Note: the PDK is modified. The flow below ran on ASAP7 with modified .lib files, in which the cells' delays, pin capacitances and power were randomly rescaled. The results are therefore not those of the original ASAP7. The other PDK files (.lef, .gds, wire RC) are unchanged.

$ cat config.mk
export PLATFORM = asap7
export DESIGN_NAME = regfile_write_arbiter
export DESIGN_NICKNAME = d
export VERILOG_FILES = /design/src/rtl/regfile_write_arbiter.sv
export SDC_FILE = /design/constraint.sdc
export NUM_CORES = 1
export LEC_CHECK = 0
export ABC_AREA = 0
export BUFFER_PORTS_ARGS = -buffer_cell BUFx2_ASAP7_75t_R
export CAP_MARGIN = 20
export CORE_ASPECT_RATIO = 0.6
export CORE_UTILIZATION = 48
export CORNER = TC
export DETAILED_ROUTE_END_ITERATION = 7
export HOLD_SLACK_MARGIN = 8.0
export PLACE_DENSITY = 0.9
export SYNTH_ARGS = -nofsm -noshare
export SYNTH_HDL_FRONTEND = slang
export SYNTH_SLANG_ARGS = --single-unit
export TC_NLDM_LIB_FILES = /design/modified/asap7sc7p5t_AO_RVT_TT_nldm_211120.lib /design/modified/asap7sc7p5t_INVBUF_RVT_TT_nldm_220122.lib /design/modified/asap7sc7p5t_OA_RVT_TT_nldm_211120.lib /design/modified/asap7sc7p5t_SIMPLE_RVT_TT_nldm_211120.lib /design/modified/asap7sc7p5t_SEQ_RVT_TT_nldm_220123.lib
$ cat constraint.sdc
# times in ps, capacitances in fF
create_clock -name Clock -period 510 [get_ports Clock]
set_input_delay 25.5 -clock Clock [delete_from_list [all_inputs] [get_ports Clock]]
set_output_delay 25.5 -clock Clock [all_outputs]
set_load 2 [all_outputs]
$ cat src/rtl/regfile_write_arbiter.sv
// ---------------------------------------------------------------------------
// regfile_write_arbiter
//
// Two-requester write arbiter in front of a register file. Each cycle at
// most one request is granted. A round-robin pointer breaks ties, and the
// granted write is presented to the register file one cycle later as a
// registered strobe, a one-hot select and a data word. A write to a
// write-protected register still completes its handshake. It is then
// dropped and reported with a one-cycle ProtectError pulse.
//
// Ports
//   Clock               in   rising-edge clock
//   ResetN              in   asynchronous active-low reset
//   AValid/BValid       in   write request from requester A / B
//   AAddress/BAddress   in   register index 0..NUM_REGS-1
//   AData/BData         in   write value
//   AReady/BReady       out  request accepted this cycle (combinational)
//   Stall               in   register file cannot take a write this cycle
//   WriteProtect        in   per-register protect mask, bit (index+1)
//   WriteEnable         out  registered write strobe
//   WriteAddressDecoded out  registered one-hot select, bit (index+1)
//   WriteValue          out  registered write data, holds when idle
//   ProtectError        out  one-cycle pulse: accepted write was dropped
//   ConflictCount       out  saturating count of cycles with both valid
// ---------------------------------------------------------------------------
module regfile_write_arbiter #(
  parameter int NUM_REGS   = 32,
  parameter int DATA_WIDTH = 16
) (
  input  logic                        Clock,
  input  logic                        ResetN,
  input  logic                        AValid,
  input  logic [$clog2(NUM_REGS)-1:0] AAddress,
  input  logic [DATA_WIDTH-1:0]       AData,
  output logic                        AReady,
  input  logic                        BValid,
  input  logic [$clog2(NUM_REGS)-1:0] BAddress,
  input  logic [DATA_WIDTH-1:0]       BData,
  output logic                        BReady,
  input  logic                        Stall,
  input  logic [NUM_REGS:1]           WriteProtect,
  output logic                        WriteEnable,
  output logic [NUM_REGS:1]           WriteAddressDecoded,
  output logic [DATA_WIDTH:1]         WriteValue,
  output logic                        ProtectError,
  output logic [7:0]                  ConflictCount
);

  localparam int ADDR_W = $clog2(NUM_REGS);

  // Round-robin pointer: 0 favours A, 1 favours B on a tie.
  logic                  priority_reg;

  logic                  write_enable_reg;
  logic [NUM_REGS:1]     write_decoded_reg;
  logic [DATA_WIDTH:1]   write_value_reg;
  logic                  protect_error_reg;
  logic [7:0]            conflict_count_reg;

  logic                  grant_a;
  logic                  grant_b;
  logic                  grant_any;
  logic [ADDR_W-1:0]     sel_addr;
  logic [DATA_WIDTH-1:0] sel_data;
  logic [NUM_REGS:1]     decode_next;
  logic                  sel_protected;
  logic                  both_valid;

  // -------------------------------------------------------------------------
  // Grant logic.
  // A requester wins if it is valid and either has no competitor or holds
  // priority. Gating with ResetN keeps both Ready outputs low while the
  // block is in reset, even though the grant path is combinational.
  // -------------------------------------------------------------------------
  always_comb begin
    grant_a = 1'b0;
    grant_b = 1'b0;
    if (ResetN && !Stall) begin
      grant_a = AValid && (!BValid || !priority_reg);
      grant_b = BValid && (!AValid ||  priority_reg);
    end
  end

  assign grant_any  = grant_a | grant_b;
  assign both_valid = AValid & BValid;

  // Select the granted request. When B is not granted, A's fields pass
  // through. They are only consumed when grant_any is set.
  assign sel_addr = grant_b ? BAddress : AAddress;
  assign sel_data = grant_b ? BData    : AData;

  // -------------------------------------------------------------------------
  // One-hot decode of the selected index onto the 1-based select vector.
  // The same vector picks out the protect bit for that register, so the
  // protect check uses exactly the decode the register file would see.
  // -------------------------------------------------------------------------
  genvar gi;
  generate
    for (gi = 1; gi <= NUM_REGS; gi++) begin : g_decode
      assign decode_next[gi] = (sel_addr == ADDR_W'(gi - 1));
    end
  endgenerate

  assign sel_protected = |(decode_next & WriteProtect);

  // -------------------------------------------------------------------------
  // Priority pointer and write-port registers.
  // Every output strobe is rebuilt each cycle, so each lasts exactly one
  // cycle. WriteValue only loads on an unprotected grant and otherwise
  // keeps the last value written. An asynchronous reset therefore discards
  // any write accepted just before it.
  // -------------------------------------------------------------------------
  always_ff @(posedge Clock or negedge ResetN) begin
    if (!ResetN) begin
      priority_reg      <= 1'b0;
      write_enable_reg  <= 1'b0;
      write_decoded_reg <= '0;
      write_value_reg   <= '0;
      protect_error_reg <= 1'b0;
    end else begin
      write_enable_reg  <= 1'b0;
      write_decoded_reg <= '0;
      protect_error_reg <= 1'b0;
      if (grant_any) begin
        // Hand priority to the requester that was not served.
        priority_reg <= grant_a;
        if (sel_protected) begin
          protect_error_reg <= 1'b1;
        end else begin
          write_enable_reg  <= 1'b1;
          write_decoded_reg <= decode_next;
          write_value_reg   <= sel_data;
        end
      end
    end
  end

  // -------------------------------------------------------------------------
  // Contention counter.
  // Any edge where both requesters are valid counts, whether or not a grant
  // happens. The counter saturates and does not wrap.
  // -------------------------------------------------------------------------
  always_ff @(posedge Clock or negedge ResetN) begin
    if (!ResetN) begin
      conflict_count_reg <= '0;
    end else if (both_valid && (conflict_count_reg != 8'hFF)) begin
      conflict_count_reg <= conflict_count_reg + 8'd1;
    end
  end

  assign AReady              = grant_a;
  assign BReady              = grant_b;
  assign WriteEnable         = write_enable_reg;
  assign WriteAddressDecoded = write_decoded_reg;
  assign WriteValue          = write_value_reg;
  assign ProtectError        = protect_error_reg;
  assign ConflictCount       = conflict_count_reg;

endmodule

$ cat asap7_excerpts/config.mk
# From asap7/config.mk (excerpt)
# The design's config.mk overrides what is set with ?=.
export DONT_USE_CELLS          = *x1p*_ASAP7* *xp*_ASAP7*
export DONT_USE_CELLS          += SDF* ICG*
export MIN_ROUTING_LAYER       ?= M2
export MIN_CLK_ROUTING_LAYER   ?= M4
export MAX_ROUTING_LAYER       ?= M7
$ cat asap7_excerpts/tech.lef
# From asap7/lef/asap7_tech_1x_201209.lef (excerpt)
LAYER M1
  TYPE ROUTING ;
  DIRECTION VERTICAL ;
  PITCH 0.036 ;
  WIDTH 0.018 ;
END M1
LAYER M2
  TYPE ROUTING ;
  DIRECTION HORIZONTAL ;
  WIDTH 0.018 ;
  PITCH 0.045 0.036 ;
END M2
LAYER M3
  TYPE ROUTING ;
  DIRECTION VERTICAL ;
  PITCH 0.036 ;
  WIDTH 0.018 ;
END M3
LAYER M4
  TYPE ROUTING ;
  DIRECTION HORIZONTAL ;
  PITCH 0.048 ;
  WIDTH 0.024 ;
END M4
LAYER M5
  TYPE ROUTING ;
  DIRECTION VERTICAL ;
  PITCH 0.048 ;
  WIDTH 0.024 ;
END M5
LAYER M6
  TYPE ROUTING ;
  DIRECTION HORIZONTAL ;
  PITCH 0.064 ;
  WIDTH 0.032 ;
END M6
LAYER M7
  TYPE ROUTING ;
  DIRECTION VERTICAL ;
  PITCH 0.064 ;
  WIDTH 0.032 ;
  TYPE ROUTING ;
  DIRECTION VERTICAL ;
END M7
# From asap7/lef/asap7sc7p5t_28_R_1x_220121a.lef (excerpt)
SITE asap7sc7p5t
  CLASS CORE ;
  SIZE 0.054 BY 0.270 ;
END asap7sc7p5t
$ cat asap7_excerpts/setRC.tcl
# From asap7/setRC.tcl (excerpt)
# Resistance in kohm and capacitance in fF, per um of wire. Final timing uses extracted values instead.
set_layer_rc -layer M2 -resistance 4.62311E-02 -capacitance 1.84542E-01
set_layer_rc -layer M3 -resistance 3.63251E-02 -capacitance 1.53955E-01
set_layer_rc -layer M4 -resistance 2.03083E-02 -capacitance 1.89434E-01
set_layer_rc -layer M5 -resistance 1.93005E-02 -capacitance 1.71593E-01
set_layer_rc -layer M6 -resistance 1.18619E-02 -capacitance 1.76146E-01
set_layer_rc -layer M7 -resistance 1.25311E-02 -capacitance 1.47030E-01
set_wire_rc -signal -resistance 3.23151E-02 -capacitance 1.73323E-01
set_wire_rc -clock -resistance 5.13971E-02 -capacitance 1.44549E-01
$ cat asap7_excerpts/modified/cells.lib
/* Modified .lib (not the original ASAP7 values) */
/* Excerpt of the modified library that the flow read. Cells: for some kinds of gate, the type with
   the most instances after synthesis of run 1. It also covers part of the worst setup path after
   synthesis of run 1. Some of that path's arcs have their delay table, with only the index points
   near the path's slews and loads. Of an arc's conditions, only those that set its delay on the
   path are kept. Further tables are examples, with their first few index points only. All files
   have the units and conditions of the first. Everything else is left out. */
/* /design/modified/asap7sc7p5t_AO_RVT_TT_nldm_211120.lib (modified) */
library (asap7sc7p5t_AO_RVT_TT_nldm_211120) {
  delay_model : table_lookup;
  capacitive_load_unit (1,ff);
  leakage_power_unit : "1pW";
  time_unit : "1ps";
  voltage_unit : "1V";
  nom_voltage : 0.7;
  lu_table_template (delay_template_7x7_x1) {
    variable_1 : input_net_transition;
    variable_2 : total_output_net_capacitance;
  }
  cell (AO21x1_ASAP7_75t_R) {
    area : 0.08748;
    leakage_power () {
      value : 120.12;
    }
    pin (Y) {
      direction : output;
      function : "(A1 * A2) + (B)";
      max_capacitance : 46.08;
    }
    pin (A1) {
      direction : input;
      capacitance : 0.383657;
    }
    pin (A2) {
      direction : input;
      capacitance : 0.393314;
    }
    pin (B) {
      direction : input;
      capacitance : 0.393809;
    }
  }
  cell (AO221x1_ASAP7_75t_R) {
    area : 0.1458;
    pin (Y) {
      direction : output;
      function : "(A1 * A2) + (B1 * B2) + (C)";
      max_capacitance : 46.08;
      timing () {
        related_pin : "A2";
        timing_sense : positive_unate;
        timing_type : combinational;
        when : "(A1 * B1 * !B2 * !C)";
        cell_fall (delay_template_7x7_x1) {
          index_1 ("5, 10, 20");
          index_2 ("0.72, 1.44, 2.88");
          values ( \
            "36.2074, 40.5969, 47.9187", \
            "37.8009, 42.2212, 49.5274", \
            "40.5408, 44.9671, 52.2874" \
          );
        }
      }
    }
    pin (A1) {
      direction : input;
      capacitance : 0.325618;
    }
    pin (A2) {
      direction : input;
      capacitance : 0.301948;
    }
    pin (B1) {
      direction : input;
      capacitance : 0.357307;
    }
    pin (B2) {
      direction : input;
      capacitance : 0.334618;
    }
    pin (C) {
      direction : input;
      capacitance : 0.332344;
    }
  }
}
/* /design/modified/asap7sc7p5t_INVBUF_RVT_TT_nldm_220122.lib (modified) */
library (asap7sc7p5t_INVBUF_RVT_TT_nldm_211120) {
  lu_table_template (delay_template_7x7_x1) {
    variable_1 : input_net_transition;
    variable_2 : total_output_net_capacitance;
  }
  power_lut_template (power_template_7x7_x1) {
    variable_1 : input_transition_time;
    variable_2 : total_output_net_capacitance;
  }
  cell (BUFx2_ASAP7_75t_R) {
    area : 0.0729;
    leakage_power () {
      value : 125.512;
    }
    pin (Y) {
      direction : output;
      function : "A";
      max_capacitance : 92.16;
    }
    pin (A) {
      direction : input;
      capacitance : 0.42208;
    }
  }
  cell (BUFx6f_ASAP7_75t_R) {
    area : 0.1458;
    pin (Y) {
      direction : output;
      function : "A";
      max_capacitance : 184.32;
      timing () {
        related_pin : "A";
        timing_sense : positive_unate;
        timing_type : combinational;
        cell_rise (delay_template_7x7_x1) {
          index_1 ("5, 10");
          index_2 ("2.88, 5.76");
          values ( \
            "12.9262, 15.0572", \
            "14.4495, 16.576" \
          );
        }
      }
    }
    pin (A) {
      direction : input;
      capacitance : 0.950267;
    }
  }
  cell (INVx1_ASAP7_75t_R) {
    area : 0.04374;
    leakage_power () {
      value : 54.2283;
    }
    pin (Y) {
      direction : output;
      function : "!A";
      max_capacitance : 46.08;
      internal_power () {
        related_pin : "A";
        rise_power (power_template_7x7_x1) {
          index_1 ("5, 10");
          index_2 ("0.72, 1.44, 2.88");
          values ( \
            "0.115497, 0.118519, 0.120561", \
            "0.110425, 0.113276, 0.114149" \
          );
        }
      }
    }
    pin (A) {
      direction : input;
      capacitance : 0.452547;
    }
  }
  cell (INVx4_ASAP7_75t_R) {
    area : 0.08748;
    pin (Y) {
      direction : output;
      function : "!A";
      max_capacitance : 184.32;
      timing () {
        related_pin : "A";
        timing_sense : negative_unate;
        timing_type : combinational;
        cell_rise (delay_template_7x7_x1) {
          index_1 ("5, 10, 20");
          index_2 ("2.88, 5.76");
          values ( \
            "4.98106, 7.21404", \
            "6.36232, 8.58998", \
            "8.46762, 11.3617" \
          );
        }
      }
    }
    pin (A) {
      direction : input;
      capacitance : 1.70561;
    }
  }
}
/* /design/modified/asap7sc7p5t_OA_RVT_TT_nldm_211120.lib (modified) */
library (asap7sc7p5t_OA_RVT_TT_nldm_211120) {
  lu_table_template (delay_template_7x7_x1) {
    variable_1 : input_net_transition;
    variable_2 : total_output_net_capacitance;
  }
  cell (OA211x2_ASAP7_75t_R) {
    area : 0.11664;
    pin (Y) {
      direction : output;
      function : "(A1 * B * C) + (A2 * B * C)";
      max_capacitance : 92.16;
      timing () {
        related_pin : "C";
        timing_sense : positive_unate;
        timing_type : combinational;
        when : "(A1 * A2 * B)";
        cell_fall (delay_template_7x7_x1) {
          index_1 ("10, 20, 40");
          index_2 ("1.44, 2.88, 5.76");
          values ( \
            "31.3048, 34.6084, 39.8249", \
            "34.1042, 37.4043, 42.5965", \
            "40.3169, 43.6121, 48.8362" \
          );
        }
      }
    }
    pin (A1) {
      direction : input;
      capacitance : 0.473449;
    }
    pin (A2) {
      direction : input;
      capacitance : 0.501401;
    }
    pin (B) {
      direction : input;
      capacitance : 0.381998;
    }
    pin (C) {
      direction : input;
      capacitance : 0.39232;
    }
  }
  cell (OA21x2_ASAP7_75t_R) {
    area : 0.10206;
    leakage_power () {
      value : 133.367;
    }
    pin (Y) {
      direction : output;
      function : "(A1 * B) + (A2 * B)";
      max_capacitance : 92.16;
    }
    pin (A1) {
      direction : input;
      capacitance : 0.538043;
    }
    pin (A2) {
      direction : input;
      capacitance : 0.567344;
    }
    pin (B) {
      direction : input;
      capacitance : 0.555474;
    }
  }
}
/* /design/modified/asap7sc7p5t_SIMPLE_RVT_TT_nldm_211120.lib (modified) */
library (asap7sc7p5t_SIMPLE_RVT_TT_nldm_211120) {
  lu_table_template (delay_template_7x7_x1) {
    variable_1 : input_net_transition;
    variable_2 : total_output_net_capacitance;
  }
  power_lut_template (power_template_7x7_x1) {
    variable_1 : input_transition_time;
    variable_2 : total_output_net_capacitance;
  }
  cell (AND2x2_ASAP7_75t_R) {
    area : 0.08748;
    leakage_power () {
      value : 115.335;
    }
    pin (Y) {
      direction : output;
      function : "(A * B)";
      max_capacitance : 92.16;
      internal_power () {
        related_pin : "B";
        rise_power (power_template_7x7_x1) {
          index_1 ("5, 10");
          index_2 ("1.44, 2.88");
          values ( \
            "0.190856, 0.199496", \
            "0.187169, 0.195715" \
          );
        }
      }
    }
    pin (A) {
      direction : input;
      capacitance : 0.381828;
    }
    pin (B) {
      direction : input;
      capacitance : 0.415794;
    }
  }
  cell (AND4x2_ASAP7_75t_R) {
    area : 0.11664;
    pin (Y) {
      direction : output;
      function : "(A * B * C * D)";
      max_capacitance : 92.16;
      timing () {
        related_pin : "D";
        timing_sense : positive_unate;
        timing_type : combinational;
        cell_rise (delay_template_7x7_x1) {
          index_1 ("5, 10");
          index_2 ("1.44, 2.88");
          values ( \
            "39.077, 44.23", \
            "40.1091, 45.2639" \
          );
        }
      }
    }
    pin (A) {
      direction : input;
      capacitance : 0.469341;
    }
    pin (B) {
      direction : input;
      capacitance : 0.435412;
    }
    pin (C) {
      direction : input;
      capacitance : 0.43346;
    }
    pin (D) {
      direction : input;
      capacitance : 0.446995;
    }
  }
  cell (NAND2x1_ASAP7_75t_R) {
    area : 0.08748;
    leakage_power () {
      value : 117.694;
    }
    pin (Y) {
      direction : output;
      function : "(!A) + (!B)";
      max_capacitance : 46.08;
      timing () {
        related_pin : "A";
        timing_sense : negative_unate;
        timing_type : combinational;
        cell_rise (delay_template_7x7_x1) {
          index_1 ("5, 10, 20");
          index_2 ("0.72, 1.44");
          values ( \
            "14.4242, 18.5444", \
            "16.8086, 21.0641", \
            "21.8935, 26.0688" \
          );
        }
      }
    }
    pin (A) {
      direction : input;
      capacitance : 1.02979;
    }
    pin (B) {
      direction : input;
      capacitance : 1.02994;
    }
  }
  cell (NOR2x1_ASAP7_75t_R) {
    area : 0.08748;
    leakage_power () {
      value : 109.964;
    }
    pin (Y) {
      direction : output;
      function : "(!A * !B)";
      max_capacitance : 46.08;
      timing () {
        related_pin : "A";
        timing_sense : negative_unate;
        timing_type : combinational;
        cell_rise (delay_template_7x7_x1) {
          index_1 ("5, 10, 20");
          index_2 ("0.72, 1.44, 2.88");
          values ( \
            "13.8642, 18.0554, 26.312", \
            "16.1104, 20.3346, 28.6341", \
            "19.6766, 24.377, 32.7211" \
          );
        }
      }
    }
    pin (A) {
      direction : input;
      capacitance : 0.851156;
    }
    pin (B) {
      direction : input;
      capacitance : 0.864603;
    }
  }
  cell (OR2x2_ASAP7_75t_R) {
    area : 0.08748;
    leakage_power () {
      value : 175.718;
    }
    pin (Y) {
      direction : output;
      function : "(A) + (B)";
      max_capacitance : 92.16;
    }
    pin (A) {
      direction : input;
      capacitance : 0.516851;
    }
    pin (B) {
      direction : input;
      capacitance : 0.531179;
    }
  }
  cell (OR5x1_ASAP7_75t_R) {
    area : 0.11664;
    pin (Y) {
      direction : output;
      function : "(A) + (B) + (C) + (D) + (E)";
      max_capacitance : 46.08;
      timing () {
        related_pin : "C";
        timing_sense : positive_unate;
        timing_type : combinational;
        cell_fall (delay_template_7x7_x1) {
          index_1 ("5, 10, 20");
          index_2 ("0.72, 1.44");
          values ( \
            "39.1617, 43.2933", \
            "40.1598, 44.2755", \
            "42.0072, 46.1359" \
          );
        }
      }
    }
    pin (A) {
      direction : input;
      capacitance : 0.526994;
    }
    pin (B) {
      direction : input;
      capacitance : 0.47906;
    }
    pin (C) {
      direction : input;
      capacitance : 0.477366;
    }
    pin (D) {
      direction : input;
      capacitance : 0.478009;
    }
    pin (E) {
      direction : input;
      capacitance : 0.516063;
    }
  }
  cell (TIEHIx1_ASAP7_75t_R) {
    area : 0.04374;
    leakage_power () {
      value : 0.657625;
    }
    pin (H) {
      direction : output;
      function : "1";
    }
  }
  cell (XNOR2x2_ASAP7_75t_R) {
    area : 0.16038;
    leakage_power () {
      value : 302.767;
    }
    pin (Y) {
      direction : output;
      function : "(A * B) + (!A * !B)";
      max_capacitance : 92.16;
      timing () {
        related_pin : "A";
        timing_sense : positive_unate;
        timing_type : combinational;
        when : "B";
        cell_rise (delay_template_7x7_x1) {
          index_1 ("5, 10, 20");
          index_2 ("1.44, 2.88");
          values ( \
            "23.2379, 27.1596", \
            "24.4631, 28.3843", \
            "26.8487, 30.757" \
          );
        }
      }
    }
    pin (A) {
      direction : input;
      capacitance : 0.768397;
    }
    pin (B) {
      direction : input;
      capacitance : 0.742875;
    }
  }
}
/* /design/modified/asap7sc7p5t_SEQ_RVT_TT_nldm_220123.lib (modified) */
library (asap7sc7p5t_SEQ_RVT_TT_nldm_220123) {
  lu_table_template (delay_template_7x7) {
    variable_1 : input_net_transition;
    variable_2 : total_output_net_capacitance;
  }
  power_lut_template (passive_power_template_7x1) {
    variable_1 : input_transition_time;
  }
  cell (DFFASRHQNx1_ASAP7_75t_R) {
    area : 0.37908;
    leakage_power () {
      value : 311.639;
    }
    pin (QN) {
      direction : output;
      function : "IQN";
      max_capacitance : 46.08;
      timing () {
        related_pin : "CLK";
        timing_sense : non_unate;
        timing_type : rising_edge;
        cell_fall (delay_template_7x7) {
          index_1 ("5, 10, 20");
          index_2 ("0.72, 1.44, 2.88, 5.76");
          values ( \
            "48.131, 53.4824, 61.8388, 74.1937", \
            "49.7056, 55.0693, 63.4298, 75.7845", \
            "52.7944, 58.1595, 66.5217, 78.8787" \
          );
        }
      }
    }
    pin (CLK) {
      direction : input;
      capacitance : 0.393464;
      internal_power () {
        when : "(!D * !RESETN * !SETN * !QN)";
        rise_power (passive_power_template_7x1) {
          index_1 ("5, 10, 20");
          values ( \
            "0.299056, 0.295801, 0.290335" \
          );
        }
      }
    }
    pin (D) {
      direction : input;
      capacitance : 0.477427;
    }
    pin (RESETN) {
      direction : input;
      capacitance : 0.628821;
    }
    pin (SETN) {
      direction : input;
      capacitance : 0.917532;
    }
    ff (IQN,IQNN) {
      clear : "!SETN";
      clocked_on : "CLK";
      next_state : "!D";
      preset : "!RESETN";
    }
  }
}
Results with the modified .lib:
; ---- Cells and area after synthesis of run 1, for the excerpt's cell types
[synth_cells_by_type]
columns = lib_cell, n, area_um2
row1 = INVx1, 69, 3.018
row2 = DFFASRHQNx1, 59, 22.366
row3 = AND2x2, 40, 3.499
row4 = AO21x1, 24, 2.100
row5 = OA21x2, 19, 1.939
row6 = OR2x2, 19, 1.662
row7 = BUFx2, 16, 1.166
row8 = AND4x2, 11, 1.283
row9 = NOR2x1, 8, 0.700
row10 = XNOR2x2, 6, 0.962
row11 = AO221x1, 4, 0.583
row12 = BUFx6f, 4, 0.583
row13 = OA211x2, 3, 0.350
row14 = OR5x1, 3, 0.350
row15 = NAND2x1, 2, 0.175
row16 = INVx4, 1, 0.087
row17 = TIEHIx1, 1, 0.044
row18 = other types (14), 78, 8.223
row19 = total, 367, 49.091

; ---- Cell delays on the worst setup path before layout of run 1
; OpenSTA, ideal clock, no wires.
[synth_launch]
path_type = register to register
launch_clk_at_ps = 0.0
[synth_arcs]
columns = lib_cell, pins, edge_in_out, in_slew_ps, fanout, load_cap_fF, cell_delay_ps, t_out_ps
row1 = DFFASRHQNx1, CLK -> QN, rise -> fall, 0.0, 4, 2.35, 57.2, 57.2
row2 = AND2x2, A -> Y, fall -> fall, 31.6, 1, 0.58, 29.8, 87.0
row3 = OR4x1, D -> Y, fall -> fall, 8.5, 6, 2.66, 42.8, 129.8
row4 = BUFx6f, A -> Y, fall -> fall, 24.8, 10, 3.67, 20.5, 150.4
row5 = AO32x1, A3 -> Y, fall -> fall, 8.1, 4, 1.60, 42.8, 193.2
row6 = OA211x2, C -> Y, fall -> fall, 21.7, 1, 0.48, 32.4, 225.6
row7 = OR5x1, C -> Y, fall -> fall, 9.9, 1, 0.30, 37.8, 263.4
row8 = AO221x1, A2 -> Y, fall -> fall, 11.8, 2, 1.16, 41.0, 304.4
row9 = OR4x1, B -> Y, fall -> fall, 18.8, 1, 0.95, 35.1, 339.5
row10 = BUFx6f, A -> Y, fall -> fall, 14.3, 9, 6.97, 19.6, 359.1
row11 = INVx4, A -> Y, fall -> rise, 11.1, 6, 4.09, 7.6, 366.6
row12 = BUFx6f, A -> Y, rise -> rise, 9.1, 10, 4.47, 15.3, 382.0
row13 = AND4x2, D -> Y, rise -> rise, 9.6, 1, 0.48, 36.6, 418.6
[synth_path_end]
arrival_ps = 418.6
t_required_ps = 488.9
setup_slack_ps = 70.4

Results with the modified .lib:
==> impl_metrics.yaml, run 1 <==
run_status:
  status: "complete, no violations"
floorplanning:
  io-pin-count: 139
  dieArea_um2: 148
  floorplan.initialDensity_pct: 49.9
  design.core.area_um2: 98.4
  die_h_um: 9.83
  rows: 28
  die_w_um: 15.1
setup_path:
  cp-start-kind: "flop"
  slowest_delay_ps: 65
  reg2reg_depth: 10
  cp_data_arrival_time_ps: 531
  critPathSlowestCell: "DFFASRHQNx1"
  r2r-end: "WriteAddressDecoded[5]$_DFF_PN0_"
  worstSetupEndpointType: "flop"
  worst-path-max-fanout: 42
  r2r_slack_ps: 15
  path_cells: "AND2x2 > OR4x1 > BUFx3 > AO21x1 > OA211x2 > OR5x1 > AO221x1 > OR4x2 > INVx5 > AND4x2"
  cp_data_required_time_ps: 546
  crit_type: "flop to flop"
  rr_startpoint: "priority_reg$_DFFE_PN0P_"
placed_design:
  post-place-cells: 604
  dp_hpwl_mm: 1.02
  io_buffers: 138
  place.gp.congestion: 0.603
grt:
  track_usage_pct: 10.6
  grt_max_degree: 53
  grt_pass1_vias: 3959
  grt_pass1_wl_mm: 1.98
  grt-ovfl-total: 0
timing:
  min_period_over_period_pct: 97.0
  worst_clock_skew_ps: 2.64
  final.setup.tns_ps: 0
  worst_pin_slew_ps: 132
  finalCriticalPeriod_ps: 495
  slew_viol_final: 0
  rsz0062_at_grt: "no"
  hold_violations: 0
  maxSlewHeadroom_pct: 58.9
  setup_viol: 0
  clock.fmax_mhz: 2020
yosys:
  ys_seq_area_share_pct: 45.6
  synth-seq-cells: 59
  yosysTopAreaCellShare_pct: 45.6
  ys_async_sr_fraction_pct: 100
  yosys.cell_types.count: 31
  syn_inst: 367
  synth.avg_cell_area_um2: 0.134
  ys_warn_count: 1
  netlist_area_um2: 49.1
  yosysTopAreaCell: "DFFASRHQNx1"
  synthFlopType: "DFFASRHQNx1"
  synth_area_leaders: "DFFASRHQNx1 (46%), AND2x2 (7.1%), INVx1 (6.1%)"
power:
  power_density_nw_per_um2: 5980
  p_leak_nw: 46.6
  ir_drop_mv: 1.51
clock_network:
  cts-htree-levels: 3
  numCtsBuffers: 9
  clkLatencyLatePin_ps: 52
  post-cts-setup-buffers: 0
  cts_tree: "built"
  path_clk_slew_ps: 18
  cts_buffer_depth: 2
  cts.sinks: 59
  cts_root_buf: "BUFx4"
route:
  postRouteAntennaNets: 0
  viasPerCell: 6.85
  drt_iter0_markers: 109
  drc: 0
  vias: 4259
  drt_pass1_iterations: 5
  wl_per_cell_um: 2.08
  wl_mm: 1.30
layout:
  syn2layout_area_growth_pct: 30.9
  stdcell_count: 622
  layout.cells.most_common: "BUFx2"
  layout_common_cells: "BUFx2 (140), INVx1 (69), DFFASRHQNx1 (59), TIEHIx1 (59), AND2x2 (40)"
  drive_above_1_share_pct: 47.3
  largest_reg_flops: 32
  nets: 640
  antenna_cells: 0
  fillers: 529
flow_run:
  cap_violations: 0
min_path:
  hold_class: "input port to asynchronous set/reset pin"
## area by class of cell
cell class / instances / area (um^2) / share of cell area (%)
clock buffer: 9 / 0.919 / 1.43
clock inverter: 7 / 1.12 / 1.75
inverter: 70 / 3.12 / 4.86
multi-input combinational: 215 / 21.6 / 33.7
sequential: 59 / 22.4 / 34.8
tap: 56 / 1.63 / 2.54
tie: 59 / 2.58 / 4.02
timing repair buffer: 147 / 10.9 / 16.9
## kinds of logic (layout without fill, tap and decap cells)
family / Yosys count / count (layout) / share of synthesized area [%]
other cells: 1 / 59 / 0.0891
compound gates: 76 / 76 / 16.8
xor+xnor: 6 / 6 / 1.96
buf+inv: 92 / 233 / 10.3
flops: 59 / 59 / 45.6
simple gates: 133 / 133 / 25.3
## what timing repair did
action	CTS	global route
gates resized for setup	0	2
endpoints found under the setup margin	0	17
hold endpoints to repair	8	0
hold buffers	2	0
## cells in the mapped netlist, drive strengths merged, types with 5 or more instances
cell / count
DFFASRHQN: 59
AO22: 9
AND4: 18
AND3: 30
NOR2: 9
OA21: 19
AND2: 40
AO32: 11
INV: 70
BUF: 22
AND5: 5
XNOR2: 6
OR2: 19
AO21: 24
## per-layer routing
| layer | up-vias | routed length [um] | track usage, % |
|---|---|---|---|
| M5 | 0 | 85 | 4.88 |
| M2 | 2166 | 435 | 24.8 |
| M3 | 446 | 539 | 17.6 |
| M7 | - | 0 | 0 |
| M1 | 1567 | - | - |
| M6 | 0 | 0 | 0 |
| M4 | 80 | 234 | 5.90 |
## stage by stage
stage / util [%] / power [W] / area (um^2) / setup slack (ps) / hold WS, ps
4_1_cts: 65.3 / 0.000385 / 64.2 / 11.7 / 8.60
2_1_floorplan: - / 0.000257 / 51.6 / 70.4 / 6.03
5_1_grt: 65.3 / 0.000397 / 64.3 / 1.69 / 10.5
6_report: 65.3 / 0.000384 / 64.3 / 15.3 / 8.98
3_3_place_gp: 63.1 / 0.000298 / 62.0 / 19.4 / 31.2
3_5_place_dp: 63.1 / 0.000300 / 62.0 / 13.0 / 31.2
## critical path: cells and delay by family (launching register included)
family | cells | cell delay [ps]
buffers and inverters | 2 | 58
and+or+nand+nor | 5 | 216
AOI/OAI and AO/OA | 3 | 132
DFF | 1 | 65
## report_power, final
part | switching, W | leakage, nW | internal (W)
clock | 0.0000510 | 1.91 | 0.0000345
combinational | 0.0000669 | 34.6 | 0.0000675
sequential | 0.0000128 | 10.1 | 0.000151
total | 0.000131 | 46.6 | 0.000253
## worst max path at each step
stage | start | endpoint | slack, ps
after floorplan | priority_reg$_DFFE_PN0P_ | WriteAddressDecoded[5]$_DFF_PN0_ | 70
after global placement | priority_reg$_DFFE_PN0P_ | WriteAddressDecoded[5]$_DFF_PN0_ | 19
after detailed placement | priority_reg$_DFFE_PN0P_ | WriteAddressDecoded[5]$_DFF_PN0_ | 13
after CTS | priority_reg$_DFFE_PN0P_ | WriteAddressDecoded[5]$_DFF_PN0_ | 12
after global routing | priority_reg$_DFFE_PN0P_ | WriteAddressDecoded[17]$_DFF_PN0_ | 2
final | priority_reg$_DFFE_PN0P_ | WriteAddressDecoded[5]$_DFF_PN0_ | 15
(Power assumes the default switching activity.)
==> run 2, diff against run 1 <==
CORE_MARGIN = 1.2   (was not set)
GPL_ROUTABILITY_DRIVEN = 1   (was not set)
Results with the modified .lib:
==> run 2 against run 1 <==
Compared with the run above: cell count unchanged; non-clock buffer count increased by 1; sequential power about the same; highest routed layer unchanged; register-to-register slack got worse by 2 ps; critical path type unchanged; first-iteration DRC count increased by 0.92%.
==> impl_metrics.yaml, run 2 (synthesis results as in run 1) <==
timing:
  setup_viol: 0
  min_period_over_period_pct: 97.4
  clock.fmax_mhz: 2010
  final.setup.tns_ps: 0
  worst_pin_slew_ps: 151
  hold_violations: 0
  maxSlewHeadroom_pct: 52.7
  rsz0062_at_grt: "no"
  worst_clock_skew_ps: 3.13
  finalCriticalPeriod_ps: 497
  slew_viol_final: 0
clock_network:
  cts-htree-levels: 3
  path_clk_slew_ps: 18
  cts.sinks: 59
  cts_hold_buf: 3
  cts_tree: "built"
  clkLatencyLatePin_ps: 52
  cts-resized-gates: 0
  post-cts-setup-buffers: 0
  numCtsBuffers: 9
  cts_buffer_depth: 2
  cts_root_buf: "BUFx4"
flow_run:
  cap_violations: 0
power:
  comb_power_share_pct: 35.3
  clock_power_share_pct: 21.6
  ir_drop_mv: 1.28
  power_density_nw_per_um2: 5970
  p_leak_nw: 46.3
  p_total_w: 0.000381
  switching_power_w: 0.000125
  seqPwrFrac_pct: 43.1
  intPower_w: 0.000255
  switching_share_pct: 32.9
layout:
  utilization_pct: 65.0
  syn2layout_area_growth_pct: 29.8
  layout.cells.most_common: "BUFx2"
  largest_reg_flops: 32
  drive_above_1_share_pct: 47.2
  fillers: 547
  layout_common_cells: "BUFx2 (141), INVx1 (69), DFFASRHQNx1 (59), TIEHIx1 (59), AND2x2 (40)"
  antenna_cells: 0
  nets: 641
placed_design:
  place.gp.congestion: 0.594
  io_buffers: 138
  dp_hpwl_mm: 1.02
min_path:
  hold_class: "input port to asynchronous set/reset pin"
route:
  wl_per_cell_um: 2.08
  drt_iter0_markers: 110
  viasPerCell: 6.82
  drc: 0
  wl_mm: 1.29
  postRouteAntennaNets: 0
  drt_pass1_iterations: 4
  vias: 4244
setup_path:
  cp_data_required_time_ps: 544
  r2r_slack_ps: 13
  crit_type: "flop to flop"
  cp-start-kind: "flop"
  worstSetupEndpointType: "flop"
  cp_data_arrival_time_ps: 531
  worst-path-max-fanout: 42
run_status:
  status: "complete, no violations"
grt:
  grt-ovfl-total: 0
  track_usage_pct: 10.2
  grt_pass1_vias: 4046
  grt_max_degree: 59
  grt_pass1_wl_mm: 2.01
floorplanning:
  rows: 28
  floorplan.initialDensity_pct: 50.1
  die_w_um: 15.5
  dieArea_um2: 158
  design.core.area_um2: 98.0
  die_h_um: 10.2
  io-pin-count: 139
[run 2: cell count changes in the layout (fill, tap and decap cells not counted), sizes merged]
cell     delta
CKINVDC     -2
BUF         +3
INV         -1
[run 2: cell type report]
type	count	area [um^2]	share of cell area [%]
sequential	59	22.4	35.1
multi-input combinational	215	21.6	33.9
timing repair buffer	148	10.9	17.1
inverter	70	3.11	4.87
tie	59	2.58	4.05
tap	56	1.63	2.56
clock buffer	11	1.15	1.81
clock inverter	4	0.365	0.572
[run 2: metal layers]
metal / routed length [um] / GRT usage, % / share of wire, % / vias up
M1: - / - / - / 1568
M2: 457 / 22.4 / 35 / 2163
M3: 526 / 17.7 / 41 / 429
M5: 83 / 4.25 / 6.4 / 0
M6: 0 / 0 / 0 / 0
M4: 226 / 5.75 / 17 / 84
M7: 0 / 0 / 0 / -
[run 2: worst max-delay path: stages (launching register included)]
cell and delay [ps]:
DFFASRHQNx1 64, AND2x2 31, OR4x1 59, BUFx3 32
AO32x1 48, OA211x2 35, OR5x1 39, AO221x1 43
OR4x1 49, INVx4 29, AND4x2 44
[run 2: power by group through the flow]
stage | clock network, W | registers [W] | logic, W
after floorplan | 0 | 0.000164 | 0.0000925
after global routing | 0.0000881 | 0.000165 | 0.000142
final | 0.0000823 | 0.000164 | 0.000134
after global placement | 0 | 0.000166 | 0.000132
after CTS | 0.0000831 | 0.000164 | 0.000135
after detailed placement | 0 | 0.000167 | 0.000134
[run 2: stage by stage]
stage,setup slack (ps),std cells,instance area [um^2],hold slack (ps)
finish,13.4,622,63.7,16.6
global route,0.310,622,63.7,14.4
CTS,18.9,622,63.7,14.7
detailed placement,19.8,604,62.0,24.0
global placement,28.3,604,62.0,24.1
floorplan,70.4,425,51.6,6.03
[run 2: path summary, 6_finish.rpt]
path,startpoint,end,cells after the start
setup / recovery,priority_reg$_DFFE_PN0P_,WriteAddressDecoded[6]$_DFF_PN0_,10
max in group asynchronous,ResetN,ConflictCount[2]$_DFFE_PN0P_,4
min in group Clock,AValid,ConflictCount[0]$_DFFE_PN0P_,3
hold / removal,ResetN,priority_reg$_DFFE_PN0P_,4
hold reg to reg,WriteValue[9]$_DFFE_PN0P_,WriteValue[9]$_DFFE_PN0P_,2
setup reg to reg,priority_reg$_DFFE_PN0P_,WriteAddressDecoded[6]$_DFF_PN0_,10
==> run 3, diff against run 2 <==
CORE_UTILIZATION = 45   (was 48)
PLACE_DENSITY = 0.89   (was 0.9)
clock period = 445 ps   (was 510 ps; I/O delays follow)
Results with the modified .lib:
==> run 3 against run 2 <==
Compared with the run above: combinational power is 21% higher; cell count is 4.3% higher; flip-flop and latch count stayed put; clock power is 63% higher; utilization is 0.79 points lower; total power is 27% higher; maximum frequency is 12% higher; setup slack worse by 12 ps; design area is 5.7% higher; register-to-register slack worse by 12 ps; die area is 5.4% higher.
==> impl_metrics.yaml, run 3 (synthesis results as in run 1) <==
setup_path:
  cp_data_required_time_ps: 481
  critPathSlowestCell: "AO33x2"
  worst-path-max-fanout: 7
  path_buf_inv: 1
  cp-start-kind: "flop"
  crit_family: "simple AND/OR/NAND/NOR gates"
  path_cells: "BUFx3 > NAND2x1 > AND5x1 > AO33x2 > AND2x2 > OR5x1 > AO221x1 > OR4x2 > NOR2x2 > AND3x1"
  cp_data_arrival_time_ps: 480
  crit_type: "flop to flop"
  worstSetupEndpointType: "flop"
  slowest_delay_ps: 58
placed_design:
  place.gp.congestion: 0.599
  io_buffers: 138
  dp_hpwl_mm: 1.06
  dpl_cell_area_um2: 63.3
layout:
  drive_above_1_share_pct: 49.9
  largest_reg_flops: 32
  utilization_pct: 64.2
  nets: 665
  antenna_cells: 0
  layout_common_cells: "BUFx2 (141), INVx1 (69), DFFASRHQNx1 (59), TIEHIx1 (59), AND2x2 (40)"
  finish.instance_area_um2: 67.4
  layout.cells.most_common: "BUFx2"
  syn2layout_area_growth_pct: 37.2
grt:
  grt_max_degree: 53
  grt-ovfl-total: 0
  grt_pass1_vias: 4130
  track_usage_pct: 9.91
  grt_pass1_wl_mm: 2.07
timing:
  finalCriticalPeriod_ps: 444
  worst_pin_slew_ps: 155
  slew_viol_final: 0
  hold_violations: 0
  maxSlewHeadroom_pct: 51.7
  hold_slack_ps: 10.6
  clock.fmax_mhz: 2250
  worst_clock_skew_ps: 2.97
  setup_viol: 0
  min_period_over_period_pct: 99.7
  final.setup.tns_ps: 0
  rsz0062_at_grt: "yes"
route:
  viasPerCell: 6.81
  postRouteAntennaNets: 0
  route.m4.wl_um: 259
  drt_pass1_iterations: 4
  vias: 4420
  wl_mm: 1.37
  top_layer_used: "M6"
  drt_iter0_markers: 137
  m3WireLength_um: 553
  wl_m2_um: 461
  wl_per_cell_um: 2.11
  drc: 0
floorplanning:
  die_h_um: 10.5
  die_w_um: 15.9
  rows: 29
  dieArea_um2: 167
  design.core.area_um2: 105
  floorplan.initialDensity_pct: 46.8
  io-pin-count: 139
clock_network:
  path_clk_slew_ps: 18
  clkLatencyLatePin_ps: 52
  cts_tree: "built"
  cts-htree-levels: 3
  cts.sinks: 59
  cts_buffer_depth: 2
  cts_root_buf: "BUFx4"
  numCtsBuffers: 9
power:
  p_total_w: 0.000483
  ir_drop_mv: 2.38
  power_density_nw_per_um2: 7160
  p_leak_nw: 51.5
flow_run:
  cap_violations: 0
min_path:
  hold_class: "input port to asynchronous set/reset pin"
run_status:
  status: "complete, no violations"
## run 3: cell count changes in the layout (fill, tap and decap cells not counted), sizes merged
cell / before / now
BUF: 159 / 181
CKINVDC: 0 / 1
INV: 74 / 75
OR4: 4 / 5
## run 3: final timing paths
kind                            slack [ps]                  startpoint  cells after the start                                end
worst max-delay path                     1    priority_reg$_DFFE_PN0P_                     10   WriteAddressDecoded[2]$_DFF_PN0_
min in group Clock                      20                      AValid                      3       ConflictCount[0]$_DFFE_PN0P_
max in group asynchronous              339                      ResetN                      5  WriteAddressDecoded[20]$_DFF_PN0_
worst min-delay path                    11                      ResetN                      4       ConflictCount[2]$_DFFE_PN0P_
worst min register to register          60  WriteValue[13]$_DFFE_PN0P_                      2         WriteValue[13]$_DFFE_PN0P_
worst max register to register           1    priority_reg$_DFFE_PN0P_                     10   WriteAddressDecoded[2]$_DFF_PN0_
## run 3: cell type report
type | count | area [um^2]
Fill cell | 557 | 37.5
Multi-Input combinational cell | 216 | 21.9
Timing Repair inverter | 1 | 0.0729
Clock buffer | 11 | 1.79
Sequential cell | 59 | 22.4
Inverter | 70 | 3.12
Timing Repair Buffer | 170 | 13.0
Clock inverter | 5 | 0.744
Tie cell | 59 | 2.58
Tap cell | 58 | 1.69
## run 3: tightest hold or removal path: stages
cell and delay (ps):
BUFx2 11, BUFx2 17, BUFx2 17, BUFx3 23
## run 3: through the flow
stage | worst slack (ps) | std cells
6_report | 1.14 | 649
5_1_grt | -4.70 | 649
4_1_cts | 1.46 | 639
3_5_place_dp | -8.48 | 620
3_3_place_gp | 1.86 | 620
2_1_floorplan | 5.38 | 425
## run 3: per-layer routing
metal | up-vias | GRT usage [%]
M6 | 0 | 0
M5 | 4 | 4.13
M3 | 469 | 16.6
M2 | 2222 | 22.6
M1 | 1620 | -
M4 | 105 | 6.02
M7 | - | 0
## run 3: power by group
part           leakage (nW)  total (W)  internal (W)  switching, W
clock                  3.01   0.000134     0.0000750     0.0000588
sequential             10.1   0.000187      0.000173     0.0000136
combinational          38.4   0.000162     0.0000822     0.0000796
total                  51.5   0.000483      0.000331      0.000152
## run 3: timing repair
item / in CTS / in global routing
cloned: 1 / 2
setup buffers: 0 / 8
endpoints found under the setup margin: 21 / 43
gates resized for setup: 3 / 7
pin swaps: 3 / 23
hold buffers: 2 / 0
hold endpoints to repair: 8 / 0
